<file path="config.mk">
export PLATFORM = ihp-sg13g2
export DESIGN_NAME = coin_acceptor_flat
export DESIGN_NICKNAME = d
export VERILOG_FILES = /design/src/rtl/coin_acceptor_pkg.sv /design/src/rtl/coin_acceptor_if.sv /design/src/rtl/coin_acceptor_fifo.sv /design/src/rtl/coin_acceptor.sv /design/src/flat_wrapper.sv
export SDC_FILE = /design/constraint.sdc
export NUM_CORES = 1
export LEC_CHECK = 0
export BUFFER_PORTS_ARGS = -buffer_cell sg13g2_buf_2
export CAP_MARGIN = 0
export CORE_UTILIZATION = 52
export DETAILED_ROUTE_END_ITERATION = 12
export PLACE_DENSITY = 0.72
export SYNTH_ARGS = -nofsm -noshare
export SYNTH_HDL_FRONTEND = slang
export SYNTH_SLANG_ARGS = --single-unit
export TNS_END_PERCENT = 5
</file>
<file path="constraint.sdc">
create_clock -name clk -period 1.4 [get_ports clk]
set_clock_uncertainty 0.05 [all_clocks]
set_input_delay 0.07 -clock clk [delete_from_list [all_inputs] [get_ports clk]]
set_output_delay 0.07 -clock clk [all_outputs]
set_load 0.05 [all_outputs]
</file>
<file path="src/rtl/coin_acceptor_pkg.sv">
// Shared types for the coin acceptor: issued coin codes and acceptor FSM states.
package coin_pkg;

   typedef enum logic [4:0] {
      COIN_NONE = 5'd0,
      COIN_5    = 5'd5,
      COIN_10   = 5'd10
   } coin_t;

   typedef enum logic [1:0] {
      IDLE,
      MEASURE,
      GUARD_WAIT
   } acc_state_t;

endpackage

</file>
<file path="src/rtl/coin_acceptor_if.sv">
// Sensor input and coin/reject outputs of the coin acceptor.
// COIN_ACC_TALLY_EN adds the running total and reject count outputs.
interface coin_acceptor_if;
   import coin_pkg::*;

   logic        coin_sense;
   coin_t       coin;
   logic        reject;
   logic        fifo_full;
`ifdef COIN_ACC_TALLY_EN
   logic [15:0] total;
   logic [7:0]  rej_cnt;

   modport slave  (input coin_sense, output coin, reject, fifo_full, total, rej_cnt);
   modport master (output coin_sense, input coin, reject, fifo_full, total, rej_cnt);
`else
   modport slave  (input coin_sense, output coin, reject, fifo_full);
   modport master (output coin_sense, input coin, reject, fifo_full);
`endif

endinterface

</file>
<file path="src/rtl/coin_acceptor_fifo.sv">
// DEPTH-entry coin FIFO with a fall-through head; pointers carry one extra
// wrap bit so equal low bits distinguish full from empty.
module coin_fifo
   import coin_pkg::*;
#(
   parameter int DEPTH = 4
)(
   input  logic  clk,
   input  logic  rst,
   input  logic  push,
   input  logic  pop,
   input  coin_t din,
   output coin_t head,
   output logic  full,
   output logic  empty
);

   localparam int AW = (DEPTH > 1) ? $clog2(DEPTH) : 1;

   logic [AW:0]      wr_ptr_q, rd_ptr_q;
   coin_t            mem_q [DEPTH];
   logic [DEPTH-1:0] wr_en;
   logic             do_push, do_pop;

   assign empty   = (wr_ptr_q == rd_ptr_q);
   assign full    = (wr_ptr_q[AW] != rd_ptr_q[AW]) &&
                    (wr_ptr_q[AW-1:0] == rd_ptr_q[AW-1:0]);
   assign do_push = push && !full;
   assign do_pop  = pop && !empty;
   assign head    = mem_q[rd_ptr_q[AW-1:0]];

   for (genvar gi = 0; gi < DEPTH; gi++) begin : g_wr_en
      assign wr_en[gi] = do_push && (wr_ptr_q[AW-1:0] == AW'(gi));
   end

   always_ff @(posedge clk) begin
      for (int i = 0; i < DEPTH; i++) begin
         if (wr_en[i]) mem_q[i] <= din;
      end
   end

   always_ff @(posedge clk) begin
      if (rst) begin
         wr_ptr_q <= '0;
         rd_ptr_q <= '0;
      end else begin
         if (do_push) wr_ptr_q <= wr_ptr_q + 1'b1;
         if (do_pop)  rd_ptr_q <= rd_ptr_q + 1'b1;
      end
   end

endmodule

</file>
<file path="src/rtl/coin_acceptor.sv">
// Coin acceptor: synchronizes the sensor, measures pulse widths, classifies
// coins into a FIFO and issues them spaced by ISSUE_GAP. Optional tally: COIN_ACC_TALLY_EN.
module coin_acceptor
   import coin_pkg::*;
#(
   parameter int CNT_W     = 8,
   parameter int W5_LO     = 4,
   parameter int W5_HI     = 8,
   parameter int W10_LO    = 12,
   parameter int W10_HI    = 20,
   parameter int GUARD     = 3,
   parameter int DEPTH     = 4,
   parameter int ISSUE_GAP = 1
)(
   input logic           clk,
   input logic           rst,
   coin_acceptor_if.slave bus
);

   localparam int GRD_W = (GUARD > 1) ? $clog2(GUARD) : 1;
   localparam int GAP_W = (ISSUE_GAP > 0) ? $clog2(ISSUE_GAP + 1) : 1;
   localparam logic [CNT_W-1:0] CNT_MAX = '1;

   logic             sync1_q, sense_s_q;
   acc_state_t       state_q;
   logic [CNT_W-1:0] cnt_q;
   logic [GRD_W-1:0] guard_q;
   logic             reject_q;
   logic [GAP_W-1:0] gap_q, gap_d;

   coin_t class_coin, fifo_head, coin_out;
   logic  pulse_end, push, pop, fifo_empty, fifo_full;

   // A saturated count never classifies, even if a band reaches the ceiling.
   always_comb begin
      class_coin = COIN_NONE;
      if (cnt_q != CNT_MAX) begin
         if (cnt_q >= CNT_W'(W5_LO) && cnt_q <= CNT_W'(W5_HI))
            class_coin = COIN_5;
         else if (cnt_q >= CNT_W'(W10_LO) && cnt_q <= CNT_W'(W10_HI))
            class_coin = COIN_10;
      end
   end

   assign pulse_end = (state_q == MEASURE) && !sense_s_q;
   assign push      = pulse_end && (class_coin != COIN_NONE) && !fifo_full;
   assign pop       = !fifo_empty && (gap_q == '0);

   always_ff @(posedge clk) begin
      if (rst) begin
         sync1_q   <= 1'b0;
         sense_s_q <= 1'b0;
         state_q   <= IDLE;
         cnt_q     <= '0;
         guard_q   <= '0;
         reject_q  <= 1'b0;
      end else begin
         sync1_q   <= bus.coin_sense;
         sense_s_q <= sync1_q;
         reject_q  <= pulse_end && ((class_coin == COIN_NONE) || fifo_full);
         case (state_q)
            IDLE: begin
               if (sense_s_q) begin
                  cnt_q   <= CNT_W'(1);
                  state_q <= MEASURE;
               end
            end
            MEASURE: begin
               if (sense_s_q) begin
                  if (cnt_q != CNT_MAX) cnt_q <= cnt_q + 1'b1;
               end else begin
                  guard_q <= GRD_W'(GUARD - 1);
                  state_q <= GUARD_WAIT;
               end
            end
            GUARD_WAIT: begin
               if (guard_q == '0) state_q <= IDLE;
               else               guard_q <= guard_q - 1'b1;
            end
            default: state_q <= IDLE;
         endcase
      end
   end

   always_comb begin
      gap_d = gap_q;
      if (pop)                gap_d = GAP_W'(ISSUE_GAP);
      else if (gap_q != '0)   gap_d = gap_q - 1'b1;
   end

   always_ff @(posedge clk) begin
      if (rst) gap_q <= '0;
      else     gap_q <= gap_d;
   end

   coin_fifo #(.DEPTH(DEPTH)) u_fifo (
      .clk   (clk),
      .rst   (rst),
      .push  (push),
      .pop   (pop),
      .din   (class_coin),
      .head  (fifo_head),
      .full  (fifo_full),
      .empty (fifo_empty)
   );

   assign coin_out      = pop ? fifo_head : COIN_NONE;
   assign bus.coin      = coin_out;
   assign bus.reject    = reject_q;
   assign bus.fifo_full = fifo_full;

`ifdef COIN_ACC_TALLY_EN
   logic [15:0] total_q;
   logic [7:0]  rej_cnt_q;
   logic [16:0] total_sum;

   assign total_sum = {1'b0, total_q} + 17'(coin_out);

   always_ff @(posedge clk) begin
      if (rst) begin
         total_q   <= '0;
         rej_cnt_q <= '0;
      end else begin
         total_q <= total_sum[16] ? 16'hFFFF : total_sum[15:0];
         if (reject_q && rej_cnt_q != 8'hFF) rej_cnt_q <= rej_cnt_q + 1'b1;
      end
   end

   assign bus.total   = total_q;
   assign bus.rej_cnt = rej_cnt_q;
`endif

endmodule

</file>
<file path="src/flat_wrapper.sv">
// flat-port wrapper written by rule: the top's interface ports become plain ports
module coin_acceptor_flat import coin_pkg::*;
#(
   parameter int CNT_W     = 8,
   parameter int W5_LO     = 4,
   parameter int W5_HI     = 8,
   parameter int W10_LO    = 12,
   parameter int W10_HI    = 20,
   parameter int GUARD     = 3,
   parameter int DEPTH     = 4,
   parameter int ISSUE_GAP = 1
)
  (clk, rst, bus_coin_sense, bus_coin, bus_reject, bus_fifo_full);
  coin_acceptor_if bus_i ();
  input logic clk;
  input logic rst;
  input wire logic [$bits(bus_i.coin_sense)-1:0] bus_coin_sense;
  output wire logic [$bits(bus_i.coin)-1:0] bus_coin;
  output wire logic [$bits(bus_i.reject)-1:0] bus_reject;
  output wire logic [$bits(bus_i.fifo_full)-1:0] bus_fifo_full;
  assign bus_i.coin_sense = bus_coin_sense;
  assign bus_coin = bus_i.coin;
  assign bus_reject = bus_i.reject;
  assign bus_fifo_full = bus_i.fifo_full;
  coin_acceptor #(.CNT_W(CNT_W), .W5_LO(W5_LO), .W5_HI(W5_HI), .W10_LO(W10_LO), .W10_HI(W10_HI), .GUARD(GUARD), .DEPTH(DEPTH), .ISSUE_GAP(ISSUE_GAP)) u_core (.clk(clk), .rst(rst), .bus(bus_i));
endmodule
</file>
# Word-level counts from Yosys, hierarchy flattened
# Memories as Yosys holds them, arrays and structs flattened. A register that Yosys moved wholly into a read port is not among the register bits.
# Cells that the tools add are included.
totals:
  reg_bits: 22
  ramBits: 20
  in_bits: 3
  output_inout_bits: 7
  elab_cells: 101
  mem_count: 1
mem_list:
  columns: ["name", "words", "width", "read_ports", "rd_ports_with_merged_regs", "write_ports", "line_no", "rtl"]
  rows:
  - ["u_core.u_fifo.mem_q", 4, 5, 1, 1, 1, "coin_acceptor_fifo.sv:21", "coin_t mem_q [DEPTH];"]
op_classes:
  add_sub_neg: 5
  n_lt_le_gt_ge: 4
  n_eq_ne: 15
  n_mux: 35
  bitwise: 1
  reduce_logical: 31
ops:
  columns: ["op", "n"]
  rows:
  - ["5-bit two-way mux", 6]
  - ["8-bit two-way mux", 3]
  - ["2-bit two-way mux", 9]
  - ["8-bit one-hot mux with 2 select lines", 1]
  - ["5-bit OR reduction", 3]
  - ["1-bit logical AND", 14]
  - ["1-bit two-way mux", 13]
  - ["8-bit by 1-bit adder with 8-bit output, second input constant", 1]
  - ["8-bit by 3-bit >= comparator with 1-bit output, second input constant", 1]
  - ["8-bit by 4-bit >= comparator with 1-bit output, second input constant", 1]
  - ["8-bit by 4-bit less-or-equal comparator with 1-bit output, second input constant", 1]
  - ["8-bit by 5-bit less-or-equal comparator with 1-bit output, second input constant", 1]
  - ["2-bit by 1-bit inequality test with 1-bit output, second input constant", 4]
  - ["8-bit inequality test, second input constant", 1]
  - ["3-bit by 1-bit adder with 3-bit output, second input constant", 2]
  - ["2-bit == test, second input constant", 3]
  - ["2-bit logical NOT", 3]
  - ["2-bit one-hot mux with 3 select lines", 1]
  - ["3-bit AND reduction", 2]
  - ["5-bit logical NOT", 1]
  - ["5-bit nonzero test", 1]
  - ["2-bit by 1-bit == test with 1-bit output, second input constant", 2]
  - ["4-bit two-way mux", 1]
  - ["2-bit inequality test, second input constant", 2]
  - ["11 further kinds", 14]

# Logic depth before layout (Yosys ltp)
# Gate-level depths: netlist of run 1.
depth:
  ltp_word: 16
  ltp_mapped: 7
  ltp_nobuf: 5

# Cells and area by module
# A second synthesis of run 1 with hierarchy kept.
unflattened:
  hier_cells: 211
  hier_area_um2: 4091.5
by_module_without_submodules:
  columns: ["module", "n_inst", "cells_each", "area_per_inst_um2"]
  rows:
  - ["coin_fifo", 1, 94, 2342.4]
  - ["coin_acceptor", 1, 117, 1749.1]

# Least setup slack after synthesis of run 1
# No wires, ideal clock.
synth_path:
  path_type: "reg-to-output"
  start: "reg u_core.u_fifo.wr_ptr_q[0]"
  end: "out bus_coin[2]"
  t_arrival_ns: 1.105
  required_ns: 1.280
  path_slack_ns: 0.175
  stages_incl_launch_ff: 6
  cell_sequence: "dfrbpq_1 xor2_1 nor2_1 a21oi_1 and2_1 buf_1"
synth_between:
  elab_chain_cells: 4
synth_lines:
  columns: ["element", "line_no", "rtl"]
  rows:
  - ["start, declared", "coin_acceptor_fifo.sv:20", "logic [AW:0] wr_ptr_q, rd_ptr_q;"]
  - ["start signal, assigned", "coin_acceptor_fifo.sv:47", "if (do_push) wr_ptr_q <= wr_ptr_q + 1'b1;"]
  - ["3-bit == test", "coin_acceptor_fifo.sv:25", "assign empty = (wr_ptr_q == rd_ptr_q);"]
  - ["1-bit logical NOT", "coin_acceptor.sv:47", "assign pop = !fifo_empty && (gap_q == '0);"]
  - ["1-bit logical AND", "coin_acceptor.sv:47", null]
  - ["5-bit two-way mux", "coin_acceptor.sv:107", "assign coin_out = pop ? fifo_head : COIN_NONE;"]
  - ["end, declared", "flat_wrapper.sv:18", "output wire logic [$bits(bus_i.coin)-1:0] bus_coin;"]
# No other way between the ends.

# Final worst setup path of run 1
layout_path:
  start: "reg u_core.u_fifo.wr_ptr_q[1]"
  end: "reg u_core.u_fifo.wr_ptr_q[2]"
layout_between:
  elab_chain_cells: 5
  word_cells_on_any_way: 6
layout_lines:
  columns: ["element", "line_no", "rtl"]
  rows:
  - ["2-bit == test", "coin_acceptor_fifo.sv:27", "(wr_ptr_q[AW-1:0] == rd_ptr_q[AW-1:0]);"]
  - ["1-bit logical AND", "coin_acceptor_fifo.sv:26", "assign full = (wr_ptr_q[AW] != rd_ptr_q[AW]) &&"]
  - ["1-bit logical NOT", "coin_acceptor_fifo.sv:28, coin_acceptor.sv:46", null]
  - ["1-bit logical AND", "coin_acceptor.sv:46", "assign push = pulse_end && (class_coin != COIN_NONE) && !fifo_full;"]
  - ["1-bit logical AND", "coin_acceptor_fifo.sv:28", "assign do_push = push && !full;"]
# Several ways; a longest one is shown, not always the timed one.
# A chain may end at the register's enable or synchronous reset.

==> results of run 1 <==
==> cell usage in the layout (no fill, tap or decap), drive strengths merged <==
cell type	count
tiehi	32
dfrbpq	32
buf	28
nor2	17
a21oi	14
inv	12
o21ai	12
mux2	11
nor2b	8
and2	7
nor3	6
nand2	4
nand3	4
or3	3
nand2b	3
a21o	3
nand4	3
nor4	3
xnor2	2
xor2	2
mux4	2
a22oi	2
a221oi	2
dlygate4sd3	2
or4	2
or2	2
and4	1
tielo	1
==> routing by layer <==
metal	track usage (%)	vias up
Metal1	-	681
Metal2	14.0	508
Metal3	8.93	23
Metal4	0.0771	0
Metal5	0	-
==> power by group <==
part	internal (mW)	total (mW)	switching, mW
logic	0.0383	0.0817	0.0433
clock network	0.234	0.435	0.201
registers	1.26	1.27	0.0107
==> what timing repair did <==
item,4_1_cts,5_1_grt
resized for setup,0,4
endpoints found under the hold margin,3,0
hold buffers,2,0
setup endpoints to repair,0,10
==> metrics by stage <==
| step | power [mW] | worst slack, ps | hold WS, ps |
|---|---|---|---|
| after CTS | 1.80 | 12.8 | 218 |
| after global placement | 1.36 | 120 | 177 |
| final | 1.79 | 94.0 | 216 |
| after global routing | 1.86 | -9.28 | 228 |
| after floorplan | 1.35 | 175 | 110 |
| after detailed placement | 1.36 | 92.1 | 181 |
==> kinds of logic after synthesis <==
kind of cell | after synthesis | synth area share (%)
and+or+nand+nor | 63 | 19.8
xor gates and xnor gates | 4 | 1.90
muxes | 13 | 9.02
buffers and inverters | 23 | 6.82
AOI/OAI and AO/OA | 33 | 10.8
DFF | 32 | 51.2
other | 2 | 0.475
==> worst paths after layout <==
path	endpoint	slack [ps]	depth (start not counted)
worst max-delay path	u_core.u_fifo.wr_ptr_q[2]	90	5
worst min-delay path	u_core.sense_s_q	220	1
worst max register to register	u_core.u_fifo.wr_ptr_q[2]	90	5
worst min register to register	u_core.sense_s_q	220	1
==> state kept, by name, summed over array words and instances, names as in the netlist, named ones only <==
signal and cells:
u_core.cnt_q 8, u_core.u_fifo.mem_q 8, u_core.u_fifo.rd_ptr_q 3, u_core.u_fifo.wr_ptr_q 3, u_core.guard_q 2, u_core.state_q 2, u_core.bus.reject 1, u_core.gap_q 1
u_core.sense_s_q 1, u_core.sync1_q 1
==> final cells by class <==
class	count	area [sq um]	share of cell area [%]
Tie cell	33	240	6.89
Inverter	12	65.3	1.88
Clock buffer	9	131	3.76
Sequential cell	32	1570	45.2
Multi-Input combinational cell	113	1280	36.9
Timing Repair Buffer	21	189	5.43
==> key figures, run 1 <==
Status
  – Run status: complete, no violations

Yosys
  – Synthesized area: just over 3000 sq um
  – Avg Inst Size Synth: around 18 sq um
  – Synth top cells by count: dfrbpq_1 (32), nor2_1 (17), a21oi_1 (13)
  – Synth top area share: around 51%
  – Register area share after synthesis: approximately 50%
  – Top_reg_cell synth: dfrbpq_1
  – Most common cell in the synthesized netlist: dfrbpq_1
  – Syn Inst Count: 170
  – Synth cell types: 35
  – Ys Warns: 1
  – Synth area leaders: dfrbpq_1 (51%), mux2_1 (6.5%), nor2_1 (4.0%)
  – Area leader, netlist: dfrbpq_1
  – Yosys reg bits: 32

Placement
  – Placed cell count: ~210
  – Port bufs: 8
  – Final GP Congestion: ~0.47
  – Placed Area: roughly 3300 sq um
  – HPWL after detailed placement: 3360 um

GRT
  – First-pass GRT wire length: roughly 7600 um
  – Number of global-route vias before repair: ~1300
  – Antenna violations before repair: 0
  – Overall Global Routing Usage: roughly 5.6%
  – Total global routing overflow: 0
  – Pin count of the biggest net entering global routing: 9

Timing
  – Final setup vio count: 0
  – Period utilization: between 90% and 100%
  – RSZ-0062 raised after global routing: true
  – Crit path time final: 1310 ps
  – Max Freq: approximately 0.77 GHz
  – Fin. max-slew vios: 0
  – Max-fanout violation count: 0
  – Final hold vios: 0
  – Setup TNS: 0 ps
  – Worst Tran Pin Value: between 200 and 300 ps
  – Relative slew slack: between 80% and 90%

Setup path
  – Setup CP Type: reg2reg
  – Crit. Startpoint: u_core.u_fifo.wr_ptr_q[1]
  – Crit Path Max Fanout: 6
  – CP arrival: roughly 1400 ps
  – Worst path required time: roughly 1500 ps
  – CP peak stage delay: roughly 250 ps
  – Slowest CP cell: dfrbpq_1
  – Critical Path Sink Type: flip-flop
  – Worst path bufs/invs: 0
  – Worst reg2reg startpoint: u_core.u_fifo.wr_ptr_q[1]
  – Worst path cell trace: xor2_1, or3_1, nand3_1, nor3_2, mux2_1
  – CP startpoint kind: flip-flop
  – CP delay by family, top: simple AND/OR/NAND/NOR gates

Cells and area
  – Layout area overhead: 13.6%
  – FILL cells: ~290
  – Final std cells w/o fill: between 200 and 250
  – Diodes inserted: 0
  – Final Instance Area: 3470 sq um
  – Number of nets in the layout: ~230
  – Fraction of layout cells with a size suffix above 1: about an eighth
  – Utilization after layout: a little under two thirds

Route
  – Metal3 wire length: around 1900 um
  – Max Used Layer: Metal4
  – WL final: approximately 4400 um
  – Via-per-instance ratio: roughly 5.5
  – Wirelength per Cell: roughly 20 um
  – DRT Metal2 WL: roughly 2300 um
  – Metal4 wire length: about 120 um
  – # DRC: 0
  – Detail Route Antenna Nets: 0
  – Initial DRT Pass Iterations: 4
  – Detailed Route Iter0 Violations: 84
  – Via count: 1212

Clock network
  – Clk root buf: buf_4
  – H-Tree Depth: 3
  – TritonCTS clock tree: built
  – Worst skew pair latency: about 210 ps
  – Num CTS Buffers: 9
  – Longest Clk Path Bufs: 2
  – CTS clk-pin slew, worst paths: around 40 ps
  – # clock sinks: 32
  – Postcts setup bufs: 0

Min path
  – Hold path start: u_core.sync1_q
  – Hold WC Path Type: reg2reg

Floorplanning
  – Die Ht: about 110 um
  – Number of core rows: 19
  – Core box area: approximately 5500 sq um
  – I/O pins: 10
  – Die Footprint: about 12000 sq um
  – Die Wd: 112 um
  – Initial Util: roughly 56%
  – Tapcells: 0

Power and ir drop
  – PD cells: between 500 and 600 nW/um^2
  – Lkg Pwr: between 100 and 150 nW
  – Peak supply drop: just under 7 mV

Job
  – Max cap viols: 0
No activity file was read; power rests on OpenSTA's default activity.
==> run 2, diff against run 1 <==
SETUP_SLACK_MARGIN = 0.1   (was unset)
==> run 2 against run 1 <==
  * Core utilization rose by 1.0 points
  * Critical path depth increased by 1
  * Sequential share of layout area down 0.67 points
  * Sequential power about the same
  * Clock-buffer cell count unchanged
  * Cell count grew 2.3%
==> key figures, run 2 (synthesis gave the netlist of run 1 again) <==
GRT
  – Metal3 usage: around 9.0%
  – Antenna violations before repair: 0
  – Overall Global Routing Usage: 5.62%
  – GRT busiest layer: Metal2
  – First-pass GRT wire length: about 7600 um
  – Number of global-route vias before repair: 1307
  – Metal4 Usage GRT: less than 1%
  – Pin count of the biggest net entering global routing: 9
  – Routing usage on Metal2: between 10% and 20%
  – Total global routing overflow: 0

Route
  – WL final: 4430 um
  – Detailed Route Iter0 Violations: between 90 and 100
  – Via count: 1231
  – Initial DRT Pass Iterations: 4
  – Wirelength per Cell: between 15 and 20 um
  – Via-per-instance ratio: about 5.5
  – # DRC: 0
  – Detail Route Antenna Nets: 0

Status
  – Run status: complete, no violations

Placement
  – Port bufs: 8
  – Final GP Congestion: between 0.4 and 0.5
  – Placed Area: roughly 3300 sq um
  – Placed cell count: 209
  – Pre-CTS setup slack: 92.1 ps
  – HPWL after detailed placement: between 3000 and 4000 um

Clock network
  – CTS clk-pin slew, worst paths: around 40 ps
  – Longest Clk Path Bufs: 2
  – TritonCTS clock tree: built
  – Clk root buf: buf_4
  – H-Tree Depth: 3
  – # clock sinks: 32
  – Num CTS Buffers: 9
  – Worst skew pair latency: roughly 210 ps

Timing
  – PnR worst setup slack: about 160 ps
  – Setup TNS: 0 ps
  – Worst Tran Pin Value: 181 ps
  – Final setup vio count: 0
  – Period utilization: approximately nine tenths
  – Crit path time final: about 1200 ps
  – Max Freq: between 0.8 and 0.9 GHz
  – Fin. max-slew vios: 0
  – Max-fanout violation count: 0
  – RSZ-0062 raised after global routing: true
  – Final hold vios: 0
  – Hold slack: 215 ps
  – Relative slew slack: between 90% and 100%

Cells and area
  – Most common cell after layout, fill and taps aside: tiehi
  – Final Instance Area: roughly 3500 sq um
  – Commonest cells after routing, fill and taps aside: tiehi (32), dfrbpq_1 (30), nor2_1 (17)
  – Utilization after layout: between 60% and 70%
  – Biggest regs: u_core.cnt_q x8, u_core.u_fifo.mem_q x8
  – Fraction of layout cells with a size suffix above 1: between 10% and 20%
  – Final std cells w/o fill: ~230
  – Diodes inserted: 0
  – Layout area overhead: 15.4%
  – Number of nets in the layout: 230

Power and ir drop
  – Peak supply drop: a little under 7 mV
  – Lkg Pwr: approximately 140 nW
  – Total power: 1.79 mW
  – PD cells: ~510 nW/um^2

Min path
  – Hold WC Path Type: reg2reg

Setup path
  – Setup CP Type: reg2reg
  – Worst path required time: 1450 ps
  – CP startpoint kind: flip-flop
  – Crit Path Max Fanout: 5
  – CP arrival: 1290 ps
  – Critical Path Sink Type: flip-flop

Floorplanning
  – Die Footprint: approximately 12000 sq um
  – Die Ht: ~110 um
  – Tapcells: 0
  – Die Wd: around 110 um
  – I/O pins: 10
  – Core box area: between 5000 and 6000 sq um
  – Number of core rows: 19
  – Initial Util: a little under three fifths

Job
  – Max cap viols: 0
-- run 2: worst max-delay path, stage by stage (launching register included) --
cell and delay [ps]:
dfrbpq_1 210, nor3_1 150, nor2b_1 160, a22oi_1 90, buf_4 100, nor3_2 160
mux2_1 200
-- run 2: per-layer routing --
| metal | vias up | wire length [um] |
|---|---|---|
| Metal5 | - | 0 |
| Metal1 | 690 | - |
| Metal2 | 521 | 2430 |
| Metal4 | 0 | 88 |
| Metal3 | 20 | 1910 |
-- run 2: final timing paths --
path                                      start                        end  slack [ps]  cells after the start
worst min-delay path             u_core.sync1_q           u_core.sense_s_q         210                      1
worst max-delay path            u_core.cnt_q[5]  u_core.u_fifo.wr_ptr_q[2]         160                      6
worst max register to register  u_core.cnt_q[5]  u_core.u_fifo.wr_ptr_q[2]         160                      6
worst min register to register   u_core.sync1_q           u_core.sense_s_q         210                      1
-- run 2: power breakdown --
group	switching, mW	total, mW	internal (mW)
clock	0.204	0.438	0.234
combinational	0.0450	0.0859	0.0409
sequential	0.0105	1.27	1.26
total	0.259	1.79	1.54
-- run 2: cell type report --
class / instances / area, sq um
timing repair buffer: 26 / 240
inverter: 12 / 65.3
multi-input combinational: 113 / 1280
fill: 285 / 1950
sequential: 32 / 1570
clock buffer: 9 / 131
tie: 33 / 240
-- run 2: repair_timing --
item | 4_1_cts | 5_1_grt
setup buffers | 0 | 5
hold endpoints to repair | 3 | 0
hold buffers | 2 | 0
pin swaps | 0 | 5
gates resized for setup | 1 | 5
endpoints found under the setup margin | 7 | 21
==> run 3, diff against run 2 <==
--- a/config.mk
+++ b/config.mk
@@ -6,7 +6,9 @@
 export NUM_CORES = 1
 export LEC_CHECK = 0
+export ABC_AREA = 1
 export BUFFER_PORTS_ARGS = -buffer_cell sg13g2_buf_2
 export CAP_MARGIN = 0
 export CORE_UTILIZATION = 52
+export CTS_BUF_LIST = sg13g2_buf_4
 export DETAILED_ROUTE_END_ITERATION = 12
 export PLACE_DENSITY = 0.72
--- a/constraint.sdc
+++ b/constraint.sdc
@@ -3,3 +3,3 @@
 set_input_delay 0.07 -clock clk [delete_from_list [all_inputs] [get_ports clk]]
 set_output_delay 0.07 -clock clk [all_outputs]
-set_load 0.05 [all_outputs]
+set_load 0.02 [all_outputs]
==> run 3 against run 2 <==
  * Non-clock buffer count shrank 12
  * Fmax increased by 2.0%
  * First-iteration DRC count is 24% lower
  * Core utilization fell by 2.3 points
  * Synthesized cell count rose by 25%
  * Critical path depth grew 5
  * Critical path type unchanged
  * Largest cell class unchanged
  * Largest power group unchanged
==> key figures, run 3 <==
Cells and area
  – Fraction of layout cells with a size suffix above 1: roughly 17%
  – Layout area overhead: 15.6%
  – Diodes inserted: 0
  – Number of nets in the layout: 268
  – Most common cell after layout, fill and taps aside: nand2_1
  – Biggest regs: u_core.cnt_q x8, u_core.u_fifo.mem_q x8
  – Commonest cells after routing, fill and taps aside: nand2_1 (34), dfrbpq_1 (32), tiehi (32)
  – FILL cells: 331
  – Sequential Area: between 1500 and 2000 sq um
  – Footprint of the multi-input gates: ~1400 sq um

Yosys
  – Yosys reg bits: 32
  – Ys Warns: 1
  – Top_reg_cell synth: dfrbpq_1
  – Synth top cells by count: nand2_1 (34), dfrbpq_1 (32), nor2_1 (26)
  – Synth top area share: between 50% and 60%
  – Area leader, netlist: dfrbpq_1
  – Synth area leaders: dfrbpq_1 (50%), nand2_1 (7.9%), nor2_1 (6.1%)
  – Avg Inst Size Synth: between 10 and 15 sq um
  – Synthesized area: ~3100 sq um
  – Syn Inst Count: approximately 210
  – Most common cell in the synthesized netlist: nand2_1
  – Synth cell types: 26
  – Register area share after synthesis: between 50 and 60%

Setup path
  – Worst path cell trace: nand2_2, inv_2, nand2_2, nor2_2, nand2_2, nor2_2, nand2b_2, nand2_2, buf_8, nand2_1, a21oi_2
  – Critical Path Sink Type: flip-flop
  – CP delay by family, top: simple AND/OR/NAND/NOR gates
  – Worst reg2reg startpoint: u_core.cnt_q[3]
  – WP depth: 11
  – CP arrival: roughly 1300 ps
  – Slowest CP cell: dfrbpq_1
  – Crit. Startpoint: u_core.cnt_q[3]
  – CP most frequent cell: nand2_2
  – Worst path required time: 1440 ps
  – Worst reg2reg path endpoint: u_core.cnt_q[3]
  – Crit Path Max Fanout: 7
  – Critical path endpoint: u_core.cnt_q[3]
  – CP startpoint kind: flip-flop
  – Worst reg-to-reg path cell count: 11
  – Setup CP Type: reg2reg
  – Worst path bufs/invs: 2
  – CP peak stage delay: roughly 230 ps
  – R2R setup slack: 180 ps

Timing
  – Setup TNS: 0 ps
  – Relative slew slack: 91.3%
  – Crit path time final: between 1000 and 1500 ps
  – Final hold vios: 0
  – Max Freq: 0.821 GHz
  – Final setup vio count: 0
  – Fin. max-slew vios: 0
  – Max-fanout violation count: 0
  – Period utilization: between 80% and 90%
  – RSZ-0062 raised after global routing: true
  – Worst Tran Pin Value: around 220 ps
  – PnR worst setup slack: approximately 180 ps

Route
  – Via-per-instance ratio: roughly 5.3
  – WL final: 4610 um
  – # DRC: 0
  – Via count: around 1400
  – Detail Route Antenna Nets: 0
  – Wirelength per Cell: approximately 18 um
  – Detailed Route Iter0 Violations: between 70 and 80
  – Initial DRT Pass Iterations: 4

Placement
  – Final GP Congestion: 0.455
  – Pre-CTS setup slack: 205 ps
  – Port bufs: 8
  – HPWL after detailed placement: 3470 um

Clock network
  – CTS clk-pin slew, worst paths: 40 ps
  – Clk root buf: buf_4
  – Worst skew pair latency: about 220 ps
  – Post-CTS sizing: 0
  – H-Tree Depth: 3
  – Num CTS Buffers: 9
  – # clock sinks: 32
  – TritonCTS clock tree: built
  – Longest Clk Path Bufs: 2

GRT
  – First-pass GRT wire length: 7780 um
  – Overall Global Routing Usage: 5.60%
  – Total global routing overflow: 0
  – Antenna violations before repair: 0
  – Pin count of the biggest net entering global routing: 9
  – Number of global-route vias before repair: 1454

Floorplanning
  – Die Wd: roughly 110 um
  – Initial Util: a little over half
  – Core box area: 5810 sq um
  – Die Ht: about 110 um
  – Number of core rows: 20
  – Tapcells: 0
  – I/O pins: 10
  – Die Footprint: 12600 sq um

Power and ir drop
  – Switching share of total power: about 16%
  – Lkg Pwr: 147 nW
  – Peak supply drop: around 2.4 mV
  – Share of power burned in registers: 69.5%
  – Psw: between 0.3 and 0.4 mW
  – PD cells: roughly 520 nW/um^2
  – Internal Pwr Total: 1.57 mW
  – Combinational share of power: around 7%
  – Clock share of power: roughly a quarter

Job
  – Max cap viols: 0

Min path
  – Hold path start: u_core.sync1_q
  – Hold WC Path Type: reg2reg

Status
  – Run status: complete, no violations
## run 3: cell types whose count changed after synthesis, sizes merged, moves of 11 or more
cell | previous run | this run
nor2 | 17 | 31
mux2 | 11 | 0
nand2 | 4 | 41
nand3 | 4 | 20
inv | 12 | 24
## run 3: final cells by class
type | count | area share [%]
flip-flops and latches | 32 | 43.5
multi-input cells | 151 | 37.8
tie cells | 33 | 6.64
repair buffers | 14 | 4.43
inverters | 24 | 3.98
clock buffers | 9 | 3.62
## run 3: what timing repair did
| item | 4_1_cts | 5_1_grt |
|---|---|---|
| hold endpoints to repair | 2 | 0 |
| setup buffers | 0 | 1 |
| hold buffers | 3 | 0 |
| endpoints found under the setup margin | 0 | 15 |
## run 3: metal layers
| metal | track usage, % | wire (um) |
|---|---|---|
| Metal4 | 0 | 132 |
| Metal2 | 14.0 | 2430 |
| Metal5 | 0 | 0 |
| Metal3 | 9.04 | 2050 |
## run 3: power groups by stage
| stage | Sequential (mW) | Combinational [mW] | Clock (mW) |
|---|---|---|---|
| floorplan | 1.31 | 0.0968 | 0 |
| global placement | 1.31 | 0.121 | 0 |
| detailed placement | 1.31 | 0.122 | 0 |
| CTS | 1.30 | 0.128 | 0.451 |
| global route | 1.30 | 0.149 | 0.491 |
| finish | 1.30 | 0.131 | 0.439 |
## run 3: through the flow
step / area [sq um] / instances / power [mW] / hold slack, ps / util [%]
after floorplan: 3340 / 244 / 1.40 / 78.7 / -
after global placement: 3400 / 250 / 1.43 / 174 / 58.6
after detailed placement: 3400 / 250 / 1.43 / 178 / 58.6
after CTS: 3580 / 262 / 1.88 / 215 / 61.7
after global routing: 3610 / 263 / 1.94 / 228 / 62.1
final: 3610 / 263 / 1.87 / 213 / 62.1
## run 3: cells by family after synthesis
family / synth area share, %
other cells: 0.465
xor+xnor: 1.40
simple gates: 34.4
flops: 50.3
compound gates: 7.97
buf+inv: 5.53
## run 3: worst min-delay path by stage
stage	slack, ps	endpoint	cells past startpoint
global placement	170	u_core.sync1_q	2
CTS	220	u_core.sense_s_q	1
finish	210	u_core.sense_s_q	1
global route	230	u_core.sense_s_q	1
floorplan	80	flip-flop	1
detailed placement	180	u_core.sync1_q	2
